## src/rtl/vga_pkg.sv

```systemverilog
`default_nettype none
// ============================================================================
//  Module   : vga_pkg
//  Purpose  : Shared timing constants, colour constants, position type and
//             command FSM encoding for the VGA pixel-generation stage.
//  Revision : 1.0  initial release
// ============================================================================
package vga_pkg;

  // Timing-controller mapping and visible screen size
  localparam int HOR_OFFSET = 40;
  localparam int VER_OFFSET = 1;
  localparam int SCREEN_W   = 800;
  localparam int SCREEN_H   = 600;

  // Pixel format: {R[3:0], G[3:0], B[3:0]}
  localparam int RGB_W = 12;

  localparam logic [RGB_W-1:0] BLACK    = 12'h000;
  localparam logic [RGB_W-1:0] BG_COLOR = 12'h00F;
  localparam logic [RGB_W-1:0] WHITE    = 12'hFFF;

  // Screen coordinates and box positions share one signed width so that
  // subtraction of the offsets and delta arithmetic never needs resizing.
  localparam int POS_W = 13;
  typedef logic signed [POS_W-1:0] pos_t;

  // Command FSM encoding
  typedef enum logic [0:0] {
    IDLE    = 1'b0,
    PENDING = 1'b1
  } cmd_state_t;

endpackage
`default_nettype wire

```

## src/rtl/vga_pos_clamp.sv

```systemverilog
`default_nettype none
// ============================================================================
//  Module   : vga_pos_clamp
//  Purpose  : Combinational signed add of an 8-bit delta to a box coordinate,
//             saturating the result to 0..MAX_POS so the box never wraps.
//  Revision : 1.0  initial release
// ============================================================================
module vga_pos_clamp
  import vga_pkg::*;
#(
  parameter int MAX_POS = 768
) (
  input  pos_t              i_pos,
  input  logic signed [7:0] i_delta,
  output pos_t              o_pos
);

  localparam pos_t c_zero = '0;
  localparam pos_t c_max  = pos_t'(MAX_POS);

  pos_t w_delta_ext;
  pos_t w_sum;

  // Sign-extend the delta, add, then saturate at both screen edges
  always_comb begin
    w_delta_ext = {{(POS_W-8){i_delta[7]}}, i_delta};
    w_sum       = i_pos + w_delta_ext;
    if (w_sum < c_zero) begin
      o_pos = c_zero;
    end else if (w_sum > c_max) begin
      o_pos = c_max;
    end else begin
      o_pos = w_sum;
    end
  end

endmodule
`default_nettype wire

```

## src/rtl/vga_box_renderer.sv

```systemverilog
`default_nettype none
// ============================================================================
//  Module   : vga_box_renderer
//  Purpose  : Draws one solid rectangle over a background colour, two-stage
//             pixel pipeline behind the VGA timing controller. Box moves and
//             recolours via a valid/ready command that is applied only at
//             frame start so the box never tears mid-frame.
//  Revision : 1.0  initial release
// ============================================================================
module vga_box_renderer
  import vga_pkg::*;
#(
  parameter int               BOX_W      = 32,
  parameter int               BOX_H      = 32,
  parameter int               INIT_X     = 384,
  parameter int               INIT_Y     = 284,
  parameter logic [RGB_W-1:0] INIT_COLOR = WHITE
) (
  input  logic              clock,
  input  logic              reset,
  input  logic [11:0]       display_col,
  input  logic [10:0]       display_row,
  input  logic              visible,
  input  logic              cmd_valid,
  output logic              cmd_ready,
  input  logic signed [7:0] cmd_dx,
  input  logic signed [7:0] cmd_dy,
  input  logic [RGB_W-1:0]  cmd_color,
  output logic [RGB_W-1:0]  rgb,
  output logic              rgb_valid,
  output logic              frame_applied
);

  localparam pos_t c_zero     = '0;
  localparam pos_t c_hor_off  = pos_t'(HOR_OFFSET);
  localparam pos_t c_ver_off  = pos_t'(VER_OFFSET);
  localparam pos_t c_screen_w = pos_t'(SCREEN_W);
  localparam pos_t c_screen_h = pos_t'(SCREEN_H);
  localparam pos_t c_box_w    = pos_t'(BOX_W);
  localparam pos_t c_box_h    = pos_t'(BOX_H);
  localparam pos_t c_init_x   = pos_t'(INIT_X);
  localparam pos_t c_init_y   = pos_t'(INIT_Y);

  // Command / box state
  cmd_state_t        r_state;
  logic signed [7:0] r_pend_dx;
  logic signed [7:0] r_pend_dy;
  logic [RGB_W-1:0]  r_pend_color;
  pos_t              r_pos_x;
  pos_t              r_pos_y;
  logic [RGB_W-1:0]  r_color;

  // Pixel pipeline stage 1
  logic r_s1_in_screen;
  logic r_s1_in_box;
  logic r_s1_visible;

  logic w_frame_start;
  pos_t w_next_x;
  pos_t w_next_y;
  pos_t w_x;
  pos_t w_y;
  logic w_in_screen;
  logic w_in_box;

  assign w_frame_start = (display_col == 12'd1) && (display_row == 11'd1);

  vga_pos_clamp #(
    .MAX_POS (SCREEN_W - BOX_W)
  ) u_clamp_x (
    .i_pos   (r_pos_x),
    .i_delta (r_pend_dx),
    .o_pos   (w_next_x)
  );

  vga_pos_clamp #(
    .MAX_POS (SCREEN_H - BOX_H)
  ) u_clamp_y (
    .i_pos   (r_pos_y),
    .i_delta (r_pend_dy),
    .o_pos   (w_next_y)
  );

  // Command FSM: capture one command, hold it until the next frame start
  always_ff @(posedge clock) begin
    if (reset) begin
      r_state       <= IDLE;
      cmd_ready     <= 1'b1;
      frame_applied <= 1'b0;
      r_pend_dx     <= '0;
      r_pend_dy     <= '0;
      r_pend_color  <= '0;
      r_pos_x       <= c_init_x;
      r_pos_y       <= c_init_y;
      r_color       <= INIT_COLOR;
    end else begin
      frame_applied <= 1'b0;
      case (r_state)
        IDLE: begin
          // A command accepted on a frame-start cycle waits for the next one
          if (cmd_valid) begin
            r_pend_dx    <= cmd_dx;
            r_pend_dy    <= cmd_dy;
            r_pend_color <= cmd_color;
            cmd_ready    <= 1'b0;
            r_state      <= PENDING;
          end
        end
        PENDING: begin
          if (w_frame_start) begin
            r_pos_x       <= w_next_x;
            r_pos_y       <= w_next_y;
            r_color       <= r_pend_color;
            frame_applied <= 1'b1;
            cmd_ready     <= 1'b1;
            r_state       <= IDLE;
          end
        end
        default: begin
          cmd_ready <= 1'b1;
          r_state   <= IDLE;
        end
      endcase
    end
  end

  // Screen coordinates and region decode for the incoming pixel
  always_comb begin
    w_x         = pos_t'({1'b0, display_col}) - c_hor_off;
    w_y         = pos_t'({2'b00, display_row}) - c_ver_off;
    w_in_screen = visible &&
                  (w_x >= c_zero) && (w_x < c_screen_w) &&
                  (w_y >= c_zero) && (w_y < c_screen_h);
    w_in_box    = (w_x >= r_pos_x) && (w_x < r_pos_x + c_box_w) &&
                  (w_y >= r_pos_y) && (w_y < r_pos_y + c_box_h);
  end

  // Stage 1: register region flags and the active-video flag
  always_ff @(posedge clock) begin
    if (reset) begin
      r_s1_in_screen <= 1'b0;
      r_s1_in_box    <= 1'b0;
      r_s1_visible   <= 1'b0;
    end else begin
      r_s1_in_screen <= w_in_screen;
      r_s1_in_box    <= w_in_box;
      r_s1_visible   <= visible;
    end
  end

  // Stage 2: select the pixel colour; black outside the visible screen
  always_ff @(posedge clock) begin
    if (reset) begin
      rgb       <= BLACK;
      rgb_valid <= 1'b0;
    end else begin
      rgb_valid <= r_s1_visible;
      if (!r_s1_in_screen) begin
        rgb <= BLACK;
      end else if (r_s1_in_box) begin
        rgb <= r_color;
      end else begin
        rgb <= BG_COLOR;
      end
    end
  end

endmodule
`default_nettype wire

```

## config.mk

```make
export PLATFORM = ihp-sg13g2
export DESIGN_NAME = vga_box_renderer
export DESIGN_NICKNAME = d
export VERILOG_FILES = /design/src/rtl/vga_pkg.sv /design/src/rtl/vga_pos_clamp.sv /design/src/rtl/vga_box_renderer.sv
export SDC_FILE = /design/constraint.sdc
export NUM_CORES = 1
export LEC_CHECK = 0
export BUFFER_PORTS_ARGS = -buffer_cell sg13g2_buf_2
export CORE_ASPECT_RATIO = 1.75
export CORE_MARGIN = 20
export CORE_UTILIZATION = 29
export DETAILED_ROUTE_END_ITERATION = 8
export PLACE_DENSITY = 0.41
export SLEW_MARGIN = 15
export SYNTH_ARGS = -nofsm -noshare
export SYNTH_HDL_FRONTEND = slang
export SYNTH_HIERARCHICAL = 1
export SYNTH_SLANG_ARGS = --single-unit
```

## constraint.sdc

```tcl
create_clock -name clock -period 2.69 [get_ports clock]
set_input_delay 0.4035 -clock clock [delete_from_list [all_inputs] [get_ports clock]]
set_output_delay 0.4035 -clock clock [all_outputs]
set_load 0.03 [all_outputs]
```

# == Word level (Yosys, flattened, before mapping) ==
# Cells that the tools add are included.
# totals
reg_bits,85
inputBits,55
out_inout_bits,15
wordCells,66
# op_classes
add_sub_neg,6
magnitude_cmp,12
n_eq_ne,4
mux,12
n_bitwise,3
n_reduce_logical,14
# ops
op,count
13-bit two-way mux,4
13-bit by 7-bit adder with 13-bit output (second input constant),2
13-bit by 8-bit adder with 13-bit output,2
13-bit by 11-bit > comparator with 1-bit output (second input constant),2
13-bit by 1-bit < comparator with 1-bit output (second input constant),2
12-bit by 13-bit >= comparator with 1-bit output,1
13-bit by 1-bit >= comparator with 1-bit output (second input constant),1
13-bit >= comparator,1
12-bit by 13-bit < comparator with 1-bit output,1
13-bit by 11-bit < comparator with 1-bit output (second input constant),1
13-bit < comparator,1
12-bit by 6-bit subtractor with 13-bit output (second input constant),1
12-bit by 1-bit == test with 1-bit output (second input constant),1
12-bit by 1-bit >= comparator with 1-bit output (second input constant),1
12-bit by 11-bit < comparator with 1-bit output (second input constant),1
11-bit by 1-bit subtractor with 12-bit output (second input constant),1
11-bit by 1-bit == test with 1-bit output (second input constant),1
1-bit logical AND,8
2-bit AND reduction,3
1-bit two-way mux,5
4-bit two-way mux,1
1-bit one-hot mux with 2 select lines,2
2-bit OR reduction,2
1-bit inverter,3
other kinds (3),3

# == Longest topological paths before layout ==
# Gate-level depths: netlist of run 1.
# depth
ltp_word,6
ltp_mapped,14
depth_no_buf,12

# == Modules after synthesis ==
# The synthesis of run 1 kept the hierarchy.
# by_module_without_submodules
mod,instances,cells_per_inst,area_each_um2,seq_area_each_um2
vga_box_renderer,1,699,9766.5,4164.0
vga_pos_clamp at u_clamp_x,1,140,1440.6,0.0
vga_pos_clamp at u_clamp_y,1,130,1349.6,0.0

# == Worst setup path after synthesis of run 1 ==
# No wires, ideal clock.
# synth_path
kind,register -> register
startpoint,register r_pos_y[2]
endpoint,register r_pos_y[2]
setup_time_ns,0.116
arrival_time_ns,1.805
required_ns,2.574
setup_slack_ns,0.769
stages_incl_launch_ff,13
n_path_buf,1
period_less_slack_ns,1.921
path_cell_list,dfrbpq_1 > a22oi_1 > nand2b_1 > a221oi_1 > nor2_1 > a221oi_1 > mux2_1 > xnor2_1 > or2_1 > buf_8 > nor4_1 > mux2_1 > or2_1
# synth_between
elab_chain_cells,4
elab_cells_between_ends,5
cone_classes,1 x add/sub; 2 x order compare; 2 x mux
# synth_lines
item,line_no,source
from (decl),vga_box_renderer.sv:50,pos_t r_pos_y;
from (signal assigned),vga_box_renderer.sv:94,r_pos_y <= c_init_y;
from (signal assigned),vga_box_renderer.sv:112,r_pos_y <= w_next_y;
13-bit by 8-bit adder with 13-bit output *,vga_pos_clamp.sv:27,w_sum = i_pos + w_delta_ext;
13-bit by 11-bit > comparator with 1-bit output,vga_pos_clamp.sv:30,end else if (w_sum > c_max) begin
13-bit two-way mux,vga_pos_clamp.sv:30,
13-bit two-way mux *,vga_pos_clamp.sv:28,if (w_sum < c_zero) begin
named net w_next_y[2],vga_box_renderer.sv:60,pos_t w_next_y;
# Mark *: on every way through the listed nets, which the timed path passes. The rest lies on a longest branch.
# A chain may end at the register's enable or synchronous reset.

# == Worst setup path in the final report of run 1 ==
# layout_path
startpoint,register r_pos_x[0]
endpoint,register r_pos_x[7]
# layout_between
elab_chain_cells,4
elab_cells_between_ends,5
cone_classes,1 x add/sub; 2 x order compare; 2 x mux
# layout_lines
item,line_no,source
from (decl),vga_box_renderer.sv:49,pos_t r_pos_x;
from (signal assigned),vga_box_renderer.sv:93,r_pos_x <= c_init_x;
from (signal assigned),vga_box_renderer.sv:111,r_pos_x <= w_next_x;
13-bit by 8-bit adder with 13-bit output *,vga_pos_clamp.sv:27,
13-bit by 11-bit > comparator with 1-bit output,vga_pos_clamp.sv:30,
13-bit two-way mux,vga_pos_clamp.sv:30,
13-bit two-way mux *,vga_pos_clamp.sv:28,
named net w_next_x[7],vga_box_renderer.sv:59,pos_t w_next_x;
# Marked as above.

==> results of run 1 <==
-- layout make-up --
type,count,area [µm²]
clock buffers,17,749
clock inverters,11,59.9
fillers,2980,28200
inverters,52,283
multi-input cells,764,7460
flip-flops and latches,85,4160
tie cells,91,660
repair buffers,139,1140
-- worst max-delay path by stage --
stage / to / slack (ps)
finish: r_pos_x[7]$_SDFFE_PP1P_ / 510
global route: r_pos_y[2]$_SDFFE_PP1P_ / 330
CTS: r_pos_y[2]$_SDFFE_PP1P_ / 490
detailed placement: r_s1_in_box$_SDFF_PP0_ / 380
global placement: r_s1_in_box$_SDFF_PP0_ / 400
floorplan: r_pos_y[2]$_SDFFE_PP1P_ / 770
-- synth_stat cells, drive strengths merged --
| cell | n | area (µm²) |
|---|---|---|
| and2 | 31 | 281 |
| xor2 | 12 | 174 |
| or2 | 36 | 327 |
| xnor2 | 26 | 377 |
| mux2 | 19 | 345 |
| nor3 | 23 | 223 |
| and4 | 8 | 116 |
| o21ai | 67 | 608 |
| a21oi | 118 | 1090 |
| nand4 | 14 | 152 |
| nor4 | 35 | 425 |
| or4 | 6 | 87.1 |
| tielo | 2 | 14.5 |
| nor2b | 13 | 118 |
| nand3 | 21 | 191 |
| inv | 52 | 283 |
| dfrbpq | 85 | 4160 |
| tiehi | 1 | 7.26 |
| a22oi | 20 | 217 |
| buf | 65 | 626 |
| nor2 | 77 | 566 |
| or3 | 11 | 140 |
| nand2 | 155 | 1140 |
| a21o | 19 | 243 |
| and3 | 10 | 127 |
| nand3b | 2 | 25.4 |
| nand2b | 18 | 163 |
| a221oi | 23 | 334 |
-- routing by layer --
| layer | up-vias | share of wire, % |
|---|---|---|
| Metal5 | - | 0 |
| Metal3 | 147 | 32 |
| Metal2 | 3060 | 64 |
| Metal1 | 3705 | - |
| Metal4 | 0 | 3.7 |
-- cells by family after synthesis --
family / synth area share, %
buffers and inverters: 7.24
multiplexers: 2.75
flip-flops: 33.2
XOR/XNOR: 4.39
AO/OA/AOI/OAI: 19.8
AND/OR/NAND/NOR: 32.5
other: 0.173
-- per-stage QoR --
stage	util (%)	cell area, µm²	power [mW]	setup slack (ps)	cells
global placement	32.1	13700	2.01	402	1131
finish	34.0	14500	3.33	505	1159
CTS	34.0	14500	3.37	492	1159
global route	34.0	14500	3.46	326	1159
detailed placement	32.1	13700	2.00	384	1131
floorplan	-	13200	1.92	769	1057
-- tightest hold or removal path, stage by stage --
cell	delay (ps)
buf_2	60
nand2_1	30
a21oi_1	40
-- state kept, by name (all words and copies together), names as in the netlist --
signal / count
r_pos_x: 13
r_pos_y: 13
r_color: 12
r_pend_color: 12
rgb: 12
r_pend_dx: 8
r_pend_dy: 8
cmd_ready: 1
frame_applied: 1
r_s1_in_box: 1
r_s1_in_screen: 1
r_s1_visible: 1
r_state: 1
rgb_valid: 1
-- power by group --
group	internal [mW]	switching, mW
Clock	0.903	0.437
Combinational	0.102	0.165
Sequential	1.70	0.0186
Total	2.71	0.620
==> run_results.csv, run 1 <==
group,metric,value,unit
critical_path,slowest_stage,"nor4_2",
critical_path,cpPeakStageDelay,350,ps
clock_tree,clk_latency,300,ps
timing,rsz0062_at_grt,"false",
placement,gp_congestion,0.497,
timing,period_minus_slack,2180,ps
critical_path,cp.required,2880,ps
detailed_routing,metal2_length,19800,µm
grt,grt_pass1_wl,47100,µm
clock_tree,numClockSinks,85,
critical_path,critical_path.max_fanout,8,
clock_tree,cts_post_setup_buffers_inserted,0,
critical_path,critPathLaunch,"r_pos_x[0]$_SDFFE_PP0P_",
critical_path,cp_num_buf_inv,0,
floorplanning,die_area,62200,µm²
critical_path,reg2reg_to,"r_pos_x[7]$_SDFFE_PP1P_",
floorplanning,start_util,29.4,%
yosys,seq_area_frac_synth,33.2,%
grt,grt_use_metal4,0.129,%
yosys,syn_area,12600,µm²
detailed_routing,antenna_left,0,
critical_path,reg2reg_setup_slack,510,ps
grt,antenna_found_initial,0,
layout,mostFrequentLayoutCells,"152 x nand2_1, 115 x a21oi_1, 85 x dfrbpq_1, 85 x tiehi, 75 x nor2_1",
clock_tree,cts_buffer_depth,2,
timing,clock.fmax,458,MHz
critical_path,path_delay_family,"simple AND/OR/NAND/NOR gates",
timing,fin_skew,2.02,ps
timing,setup_violations,0,
clock_tree,clk_pin_slew,30,ps
yosys,synthDistinctLibCells,39,
grt,grt_overflow_total,0,
pwr,power.leakage,1790,nW
placement,port_buffers,69,
critical_path,worst_path_most_repeated_cell,"o21ai_1",
yosys,yosys_warnings,5,
detailed_routing,drt_iter0_drc,493,
floorplanning,top_level_ports,70,
clock_tree,hold_buffers,0,
yosys,avgSynthCellArea,13.0,µm²
timing,whs,268,ps
yosys,synth_seq_cells,85,
layout,layout-drive-gt1-share,8.89,%
worst_hold_path,min_from,"cmd_color[11]",
job,cap_violations,0,
grt,gr-usage-all-layers,6.79,%
detailed_routing,wl,31100,µm
outcome,violations,"fanout limit",
layout,nets,1205,
layout,num_antenna_cells,0,
detailed_routing,wl_metal4,1140,µm
pwr,power_density,229,nW/µm²
layout,synthToLayoutAreaGrowth,15.6,%
floorplanning,num_rows,72,
detailed_routing,drtPass1Iterations,4,
detailed_routing,drc,0,
grt,use_metal3,7.89,%
worst_hold_path,hp-class,"input port to flip-flop",
placement,dp_hpwl,25700,µm
detailed_routing,vias,6912,
clock_tree,cts_resized,0,
clock_tree,cts_buffers,17,
clock_tree,htreeDepth,4,
critical_path,worstPathArrival,2370,ps
floorplanning,tap_cells,0,
detailed_routing,routed_via_density,5.96,
floorplanning,die_w,197,µm
critical_path,critPathKind,"flip-flop to flip-flop",
detailed_routing,wl_per_cell,26.8,µm
timing,drv_fanout,1,
floorplanning,core_area,42700,µm²
critical_path,crit_path_cell_trace,"and3_2, nand2b_1, o21ai_1, o21ai_1, nand2_2, and4_1, nor4_2, nor4_1, nor2_1, a21oi_1, or2_1",
critical_path,start_kind,"flip-flop",
outcome,outcome,"finished with violations",
pwr,ir_worst_vdd,3290,µV
timing,fin_crit_sh,81.2,%
critical_path,end_kind,"flip-flop",
critical_path,reg2reg_from,"r_pos_x[0]$_SDFFE_PP0P_",
detailed_routing,wl_metal3,10100,µm
timing,tns,0,ps
timing,hold_viol,0,
clock_tree,cts_tree,"built",
grt,first_global_vias,6670,
floorplanning,die_h,315,µm
yosys,synthCells,969,
clock_tree,cts_root_buf,"buf_8",
timing,slew_viol_final,0,
grt,gr-usage-metal2,20.7,%
critical_path,worstRegToRegCells,11,
worst_hold_path,min_to,"r_pend_color[11]$_SDFFE_PP0P_",
layout,mostFrequentLayoutCell,"nand2_1",
timing,maxSlewHeadroom,81.2,%
critical_path,crit_cells,11,
grt,grt_max_degree,17,
timing,tightest_slew,473,ps
grt,top_usage_layer,"Metal2",
worst_hold_path,whs_path_depth,3,
Note: power is estimated with default switching activity, not from simulation.
==> inputs of run 2 (changes only) <==
--- a/config.mk
+++ b/config.mk
@@ -10,7 +10,7 @@
 export CORE_MARGIN = 20
 export CORE_UTILIZATION = 29
 export DETAILED_ROUTE_END_ITERATION = 8
-export PLACE_DENSITY = 0.41
+export PLACE_DENSITY = 0.43
 export SLEW_MARGIN = 15
 export SYNTH_ARGS = -nofsm -noshare
 export SYNTH_HDL_FRONTEND = slang
==> constraint.sdc (replaced) <==
create_clock -name clock -period 1.8 [get_ports clock]
set_input_delay 0.27 -clock clock [delete_from_list [all_inputs] [get_ports clock]]
set_output_delay 0.27 -clock clock [all_outputs]
set_load 0.03 [all_outputs]
==> run 2 against run 1 <==
  * The run ends with fanout limit, setup timing unresolved
  * Total power rose by 53%
  * Critical path depth grew 2
  * Critical endpoint is now r_pos_y[7]$_SDFFE_PP0P_
  * Utilization increased by 5.0 points
  * Critical path type unchanged
  * Die area is the same
  * Cell count is 17% higher
  * Hold slack got worse by 140 ps
  * Combinational power increased by 81%
==> run_results.csv, run 2 (synthesis gave the netlist of run 1 again) <==
group,metric,value,unit
critical_path,critPathKind,"flip-flop to flip-flop",
worst_hold_path,hp-class,"input port to flip-flop",
pwr,power.leakage,1690,nW
grt,grt_overflow_total,0,
timing,fin_skew,5.53,ps
outcome,outcome,"finished with violations",
layout,postLayoutCoreUtil,39.0,%
floorplanning,num_rows,72,
timing,slew_viol_final,0,
critical_path,end_kind,"flip-flop",
layout,nets,1398,
job,cap_violations,0,
placement,dp_hpwl,27100,µm
grt,antenna_found_initial,0,
grt,first_global_vias,7444,
clock_tree,hold_buffers,0,
layout,nFillCells,2881,
pwr,power.total,5.09,mW
timing,rsz0062_at_grt,"true",
detailed_routing,wl_per_cell,24.6,µm
detailed_routing,routed_via_density,5.67,
detailed_routing,wl_metal3,11200,µm
clock_tree,clk_latency,310,ps
floorplanning,die_area,62200,µm²
detailed_routing,metal2_length,20900,µm
layout,fin_area,16600,µm²
clock_tree,cts_buffers,17,
placement,gp_congestion,0.502,
pwr,power_density,306,nW/µm²
grt,gr-usage-all-layers,7.23,%
grt,grt_max_degree,17,
layout,mostFrequentLayoutCell,"buf_1",
critical_path,start_kind,"flip-flop",
timing,whs,132,ps
critical_path,critical_path.max_fanout,6,
clock_tree,numClockSinks,85,
timing,clock.fmax,527,MHz
layout,multi_input_area,7780,µm²
layout,mostFrequentLayoutCells,"198 x buf_1, 149 x nand2_1, 114 x buf_2, 101 x a21oi_1, 85 x tiehi",
placement,port_buffers,69,
detailed_routing,top_layer_used,"Metal4",
floorplanning,die_w,197,µm
detailed_routing,vias,7670,
detailed_routing,wl_metal4,1200,µm
critical_path,worstPathArrival,2080,ps
detailed_routing,drt_iter0_drc,425,
timing,fin_ws,-96.1,ps
placement,placedCellCount,1285,
layout,regArea,4180,µm²
timing,tightest_slew,379,ps
critical_path,cp.required,1980,ps
clock_tree,clk_pin_slew,30,ps
clock_tree,cts_root_buf,"buf_8",
layout,fin_cells,1352,
clock_tree,cts_buffer_depth,2,
floorplanning,tap_cells,0,
timing,tns,-688,ps
clock_tree,cts_tree,"built",
placement,place_area,15100,µm²
detailed_routing,wl,33300,µm
layout,layout-drive-gt1-share,16.4,%
floorplanning,core_area,42700,µm²
timing,drv_fanout,1,
grt,grt_pass1_wl,50700,µm
floorplanning,start_util,29.4,%
detailed_routing,drc,0,
timing,maxSlewHeadroom,84.9,%
layout,num_antenna_cells,0,
outcome,violations,"fanout limit, setup timing",
layout,synthToLayoutAreaGrowth,32.5,%
timing,period_minus_slack,1900,ps
timing,hold_viol,0,
clock_tree,htreeDepth,4,
timing,fin_crit_sh,105,%
pwr,ir_worst_vdd,11500,µV
layout,reg.largest.list,"r_pos_x (13), r_pos_y (13)",
timing,setup_violations,15,
floorplanning,die_h,315,µm
floorplanning,top_level_ports,70,
placement,pre_cts_ws,-284,ps
detailed_routing,drtPass1Iterations,5,
detailed_routing,antenna_left,0,
-- run 2: changes by cell type in the layout (fill, tap and decap cells not counted), moves of 14 or more --
| cell | change |
|---|---|
| a21oi_1 | -14 |
| a21oi_2 | +14 |
| buf_1 | +129 |
| buf_2 | +44 |
| nor4_1 | -16 |
| nor4_2 | +16 |
-- run 2: what timing repair did --
action / 4_1_cts / 5_1_grt
pin swaps: 46 / 65
setup buffers: 29 / 11
endpoints found under the setup margin: 20 / 21
resized for setup: 28 / 51
-- run 2: path summary, 6_finish.rpt --
path	endpoint	slack (ps)	startpoint	depth (start not counted)
max	r_pos_y[7]$_SDFFE_PP0P_	-100	r_pos_y[0]$_SDFFE_PP0P_	13
min	r_pend_dx[1]$_SDFFE_PP0P_	130	cmd_dx[1]	3
max reg2reg	r_pos_y[7]$_SDFFE_PP0P_	-100	r_pos_y[0]$_SDFFE_PP0P_	13
min reg2reg	rgb[5]$_SDFF_PP0_	270	r_color[5]$_SDFFE_PP1P_	1
-- run 2: critical path, stage by stage, from the launching register on --
cell and delay, ps:
dfrbpq_1 180, a21o_1 150, and3_1 100, a221oi_1 90
buf_2 140, nor2_2 50, a221oi_1 120, buf_2 120
mux2_1 160, xnor2_1 110, or2_2 220, nor4_2 160
nand2_1 90, a21oi_2 70
-- run 2: report_power, final --
group	switching (mW)	internal [mW]
combinational	0.281	0.202
clock	0.691	1.35
sequential	0.0191	2.54
total	0.991	4.10
-- run 2: final cells by class --
cell class | count | area share, %
Clock buffer | 17 | 4.50
Clock inverter | 11 | 0.360
Timing Repair Buffer | 332 | 17.5
Sequential cell | 85 | 25.1
Tie cell | 91 | 3.97
Inverter | 52 | 1.78
Multi-Input combinational cell | 764 | 46.8
-- run 2: metal layers --
| metal | global-route usage (%) | vias to the layer above |
|---|---|---|
| Metal2 | 21.7 | 3392 |
| Metal5 | 0 | - |
| Metal3 | 8.78 | 188 |
| Metal4 | 0 | 0 |
| Metal1 | - | 4090 |
==> inputs of run 3 (changes only) <==
--- a/config.mk
+++ b/config.mk
@@ -11,6 +11,7 @@
 export CORE_UTILIZATION = 29
 export DETAILED_ROUTE_END_ITERATION = 8
 export PLACE_DENSITY = 0.43
+export SETUP_SLACK_MARGIN = 0.2
 export SLEW_MARGIN = 15
 export SYNTH_ARGS = -nofsm -noshare
 export SYNTH_HDL_FRONTEND = slang
==> run 3 against run 2 <==
  * The flow still finishes with violations (fanout limit, setup timing)
  * Fmax fell by 0.71%
  * Non-clock buffer count increased by 3
  * Combinational power down 2%
  * Cell area grew 0.95%
  * Critical path depth rose by 2
  * Via count down 0.81%
  * Clock power hardly changed
  * Critical path type unchanged
  * Highest routed layer unchanged
==> run_results.csv, run 3 (synthesis gave the netlist of run 1 again) <==
group,metric,value,unit
layout,num_antenna_cells,0,
grt,grt_overflow_total,0,
critical_path,worstPathArrival,2090,ps
timing,drv_fanout,1,
placement,dp_hpwl,26400,µm
clock_tree,cts_buffer_depth,2,
layout,layout-drive-gt1-share,16.8,%
timing,slew_viol_final,0,
detailed_routing,drc,0,
outcome,violations,"fanout limit, setup timing",
timing,clock.fmax,524,MHz
layout,mostFrequentLayoutCells,"196 x buf_1, 148 x nand2_1, 113 x buf_2, 107 x a21oi_1, 85 x tiehi",
timing,tightest_slew,241,ps
clock_tree,cts_root_buf,"buf_8",
outcome,outcome,"finished with violations",
clock_tree,cts_tree,"built",
layout,nets,1401,
floorplanning,die_area,62200,µm²
timing,rsz0062_at_grt,"true",
critical_path,slowest_stage,"dfrbpq_2",
timing,maxSlewHeadroom,90.4,%
timing,fin_skew,7.64,ps
timing,period_minus_slack,1910,ps
critical_path,critPathKind,"flip-flop to flip-flop",
pwr,power.total,5.09,mW
grt,first_global_vias,7360,
detailed_routing,vias,7608,
detailed_routing,drt_iter0_drc,369,
placement,pre_cts_ws,-182,ps
layout,nFillCells,2920,
layout,mostFrequentLayoutCell,"buf_1",
clock_tree,cts_buffers,17,
critical_path,start_kind,"flip-flop",
detailed_routing,antenna_left,0,
floorplanning,num_rows,72,
clock_tree,htreeDepth,4,
critical_path,cp_num_buf_inv,6,
floorplanning,start_util,29.4,%
pwr,power_density,303,nW/µm²
layout,reg.largest.list,"r_pos_x (13), r_pos_y (13)",
timing,fin_ws,-110,ps
clock_tree,clk_latency,310,ps
floorplanning,top_level_ports,70,
critical_path,end_kind,"flip-flop",
grt,grt_max_degree,17,
critical_path,cpPeakStageDelay,200,ps
job,cap_violations,0,
pwr,power.leakage,1670,nW
timing,fin_crit_sh,106,%
grt,gr-usage-all-layers,6.96,%
pwr,ir_worst_vdd,5700,µV
critical_path,critical_path.max_fanout,4,
layout,synthToLayoutAreaGrowth,33.8,%
grt,antenna_found_initial,0,
floorplanning,core_area,42700,µm²
timing,setup_violations,17,
critical_path,path_delay_family,"compound AO/OA/AOI/OAI gates",
detailed_routing,drtPass1Iterations,4,
detailed_routing,wl_per_cell,23.7,µm
critical_path,crit_path_cell_trace,"buf_8, buf_2, a221oi_1, buf_1, o21ai_1, nand2_2, a221oi_1, buf_2, a221oi_1, a21o_1, buf_2, buf_8, nor4_2, nand2_1, a21oi_1",
floorplanning,die_h,315,µm
worst_hold_path,hp-class,"input port to flip-flop",
grt,grt_pass1_wl,49500,µm
floorplanning,die_w,197,µm
clock_tree,clk_pin_slew,30,ps
clock_tree,numClockSinks,85,
detailed_routing,wl,32200,µm
placement,port_buffers,69,
detailed_routing,routed_via_density,5.60,
timing,hold_viol,0,
clock_tree,hold_buffers,0,
critical_path,cp.required,1980,ps
floorplanning,tap_cells,0,
placement,gp_congestion,0.511,
[run 3: cell count changes in the layout (fill, tap and decap cells not counted), sizes merged]
cell  delta
buf      +7
[run 3: path summary, 6_finish.rpt]
kind / start / to / slack (ps) / cells past startpoint
worst max-delay path: r_pend_dx[2]$_SDFFE_PP0P_ / r_pos_x[4]$_SDFFE_PP0P_ / -110 / 15
worst min-delay path: cmd_dx[6] / r_pend_dx[6]$_SDFFE_PP0P_ / 130 / 3
worst max register to register: r_pend_dx[2]$_SDFFE_PP0P_ / r_pos_x[4]$_SDFFE_PP0P_ / -110 / 15
worst min register to register: r_color[8]$_SDFFE_PP1P_ / rgb[8]$_SDFF_PP0_ / 270 / 1
[run 3: area by class of cell]
type / count / area, µm² / area share [%]
multi-input combinational: 764 / 7780 / 46.3
sequential: 85 / 4180 / 24.9
timing repair buffer: 335 / 3050 / 18.2
tie: 91 / 660 / 3.93
inverter: 52 / 285 / 1.70
clock buffer: 21 / 778 / 4.63
clock inverter: 11 / 59.9 / 0.356
[run 3: timing repair]
action                                  4_1_cts  5_1_grt
pin swaps                                    64       19
setup buffers                                24        7
endpoints found under the setup margin       21       23
hold endpoints to repair                      0        0
gates resized for setup                      66       10
[run 3: worst register-to-register path, delay by kind of cell (launching register included)]
kind | cells | stage delay (ps)
DFF | 1 | 200
AOI/OAI and AO/OA | 6 | 730
buffers and inverters | 6 | 550
and+or+nand+nor | 3 | 300
[run 3: report_power, final]
group,total (mW),switching [mW],internal [mW]
sequential,2.56,0.0167,2.54
clock,2.06,0.682,1.38
combinational,0.473,0.271,0.202
[run 3: metal layers]
| layer | vias to the layer above | track usage (%) | wire length, µm |
|---|---|---|---|
| Metal5 | - | 0 | 0 |
| Metal4 | 0 | 0.0859 | 1030 |
| Metal1 | 4111 | - | - |
| Metal3 | 151 | 8.30 | 10800 |
| Metal2 | 3346 | 21.0 | 20400 |
[run 3: per-stage QoR]
stage / instances / instance area, µm² / TNS (ps) / hold slack [ps] / util, %
2_1_floorplan: 1057 / 13300 / -371 / 246 / -
3_3_place_gp: 1296 / 15300 / -1050 / 266 / 35.8
3_5_place_dp: 1296 / 15300 / -1490 / 265 / 35.8
4_1_cts: 1352 / 16700 / -1090 / 86.6 / 39.1
5_1_grt: 1359 / 16800 / -4130 / 96.8 / 39.3
6_report: 1359 / 16800 / -1340 / 132 / 39.3
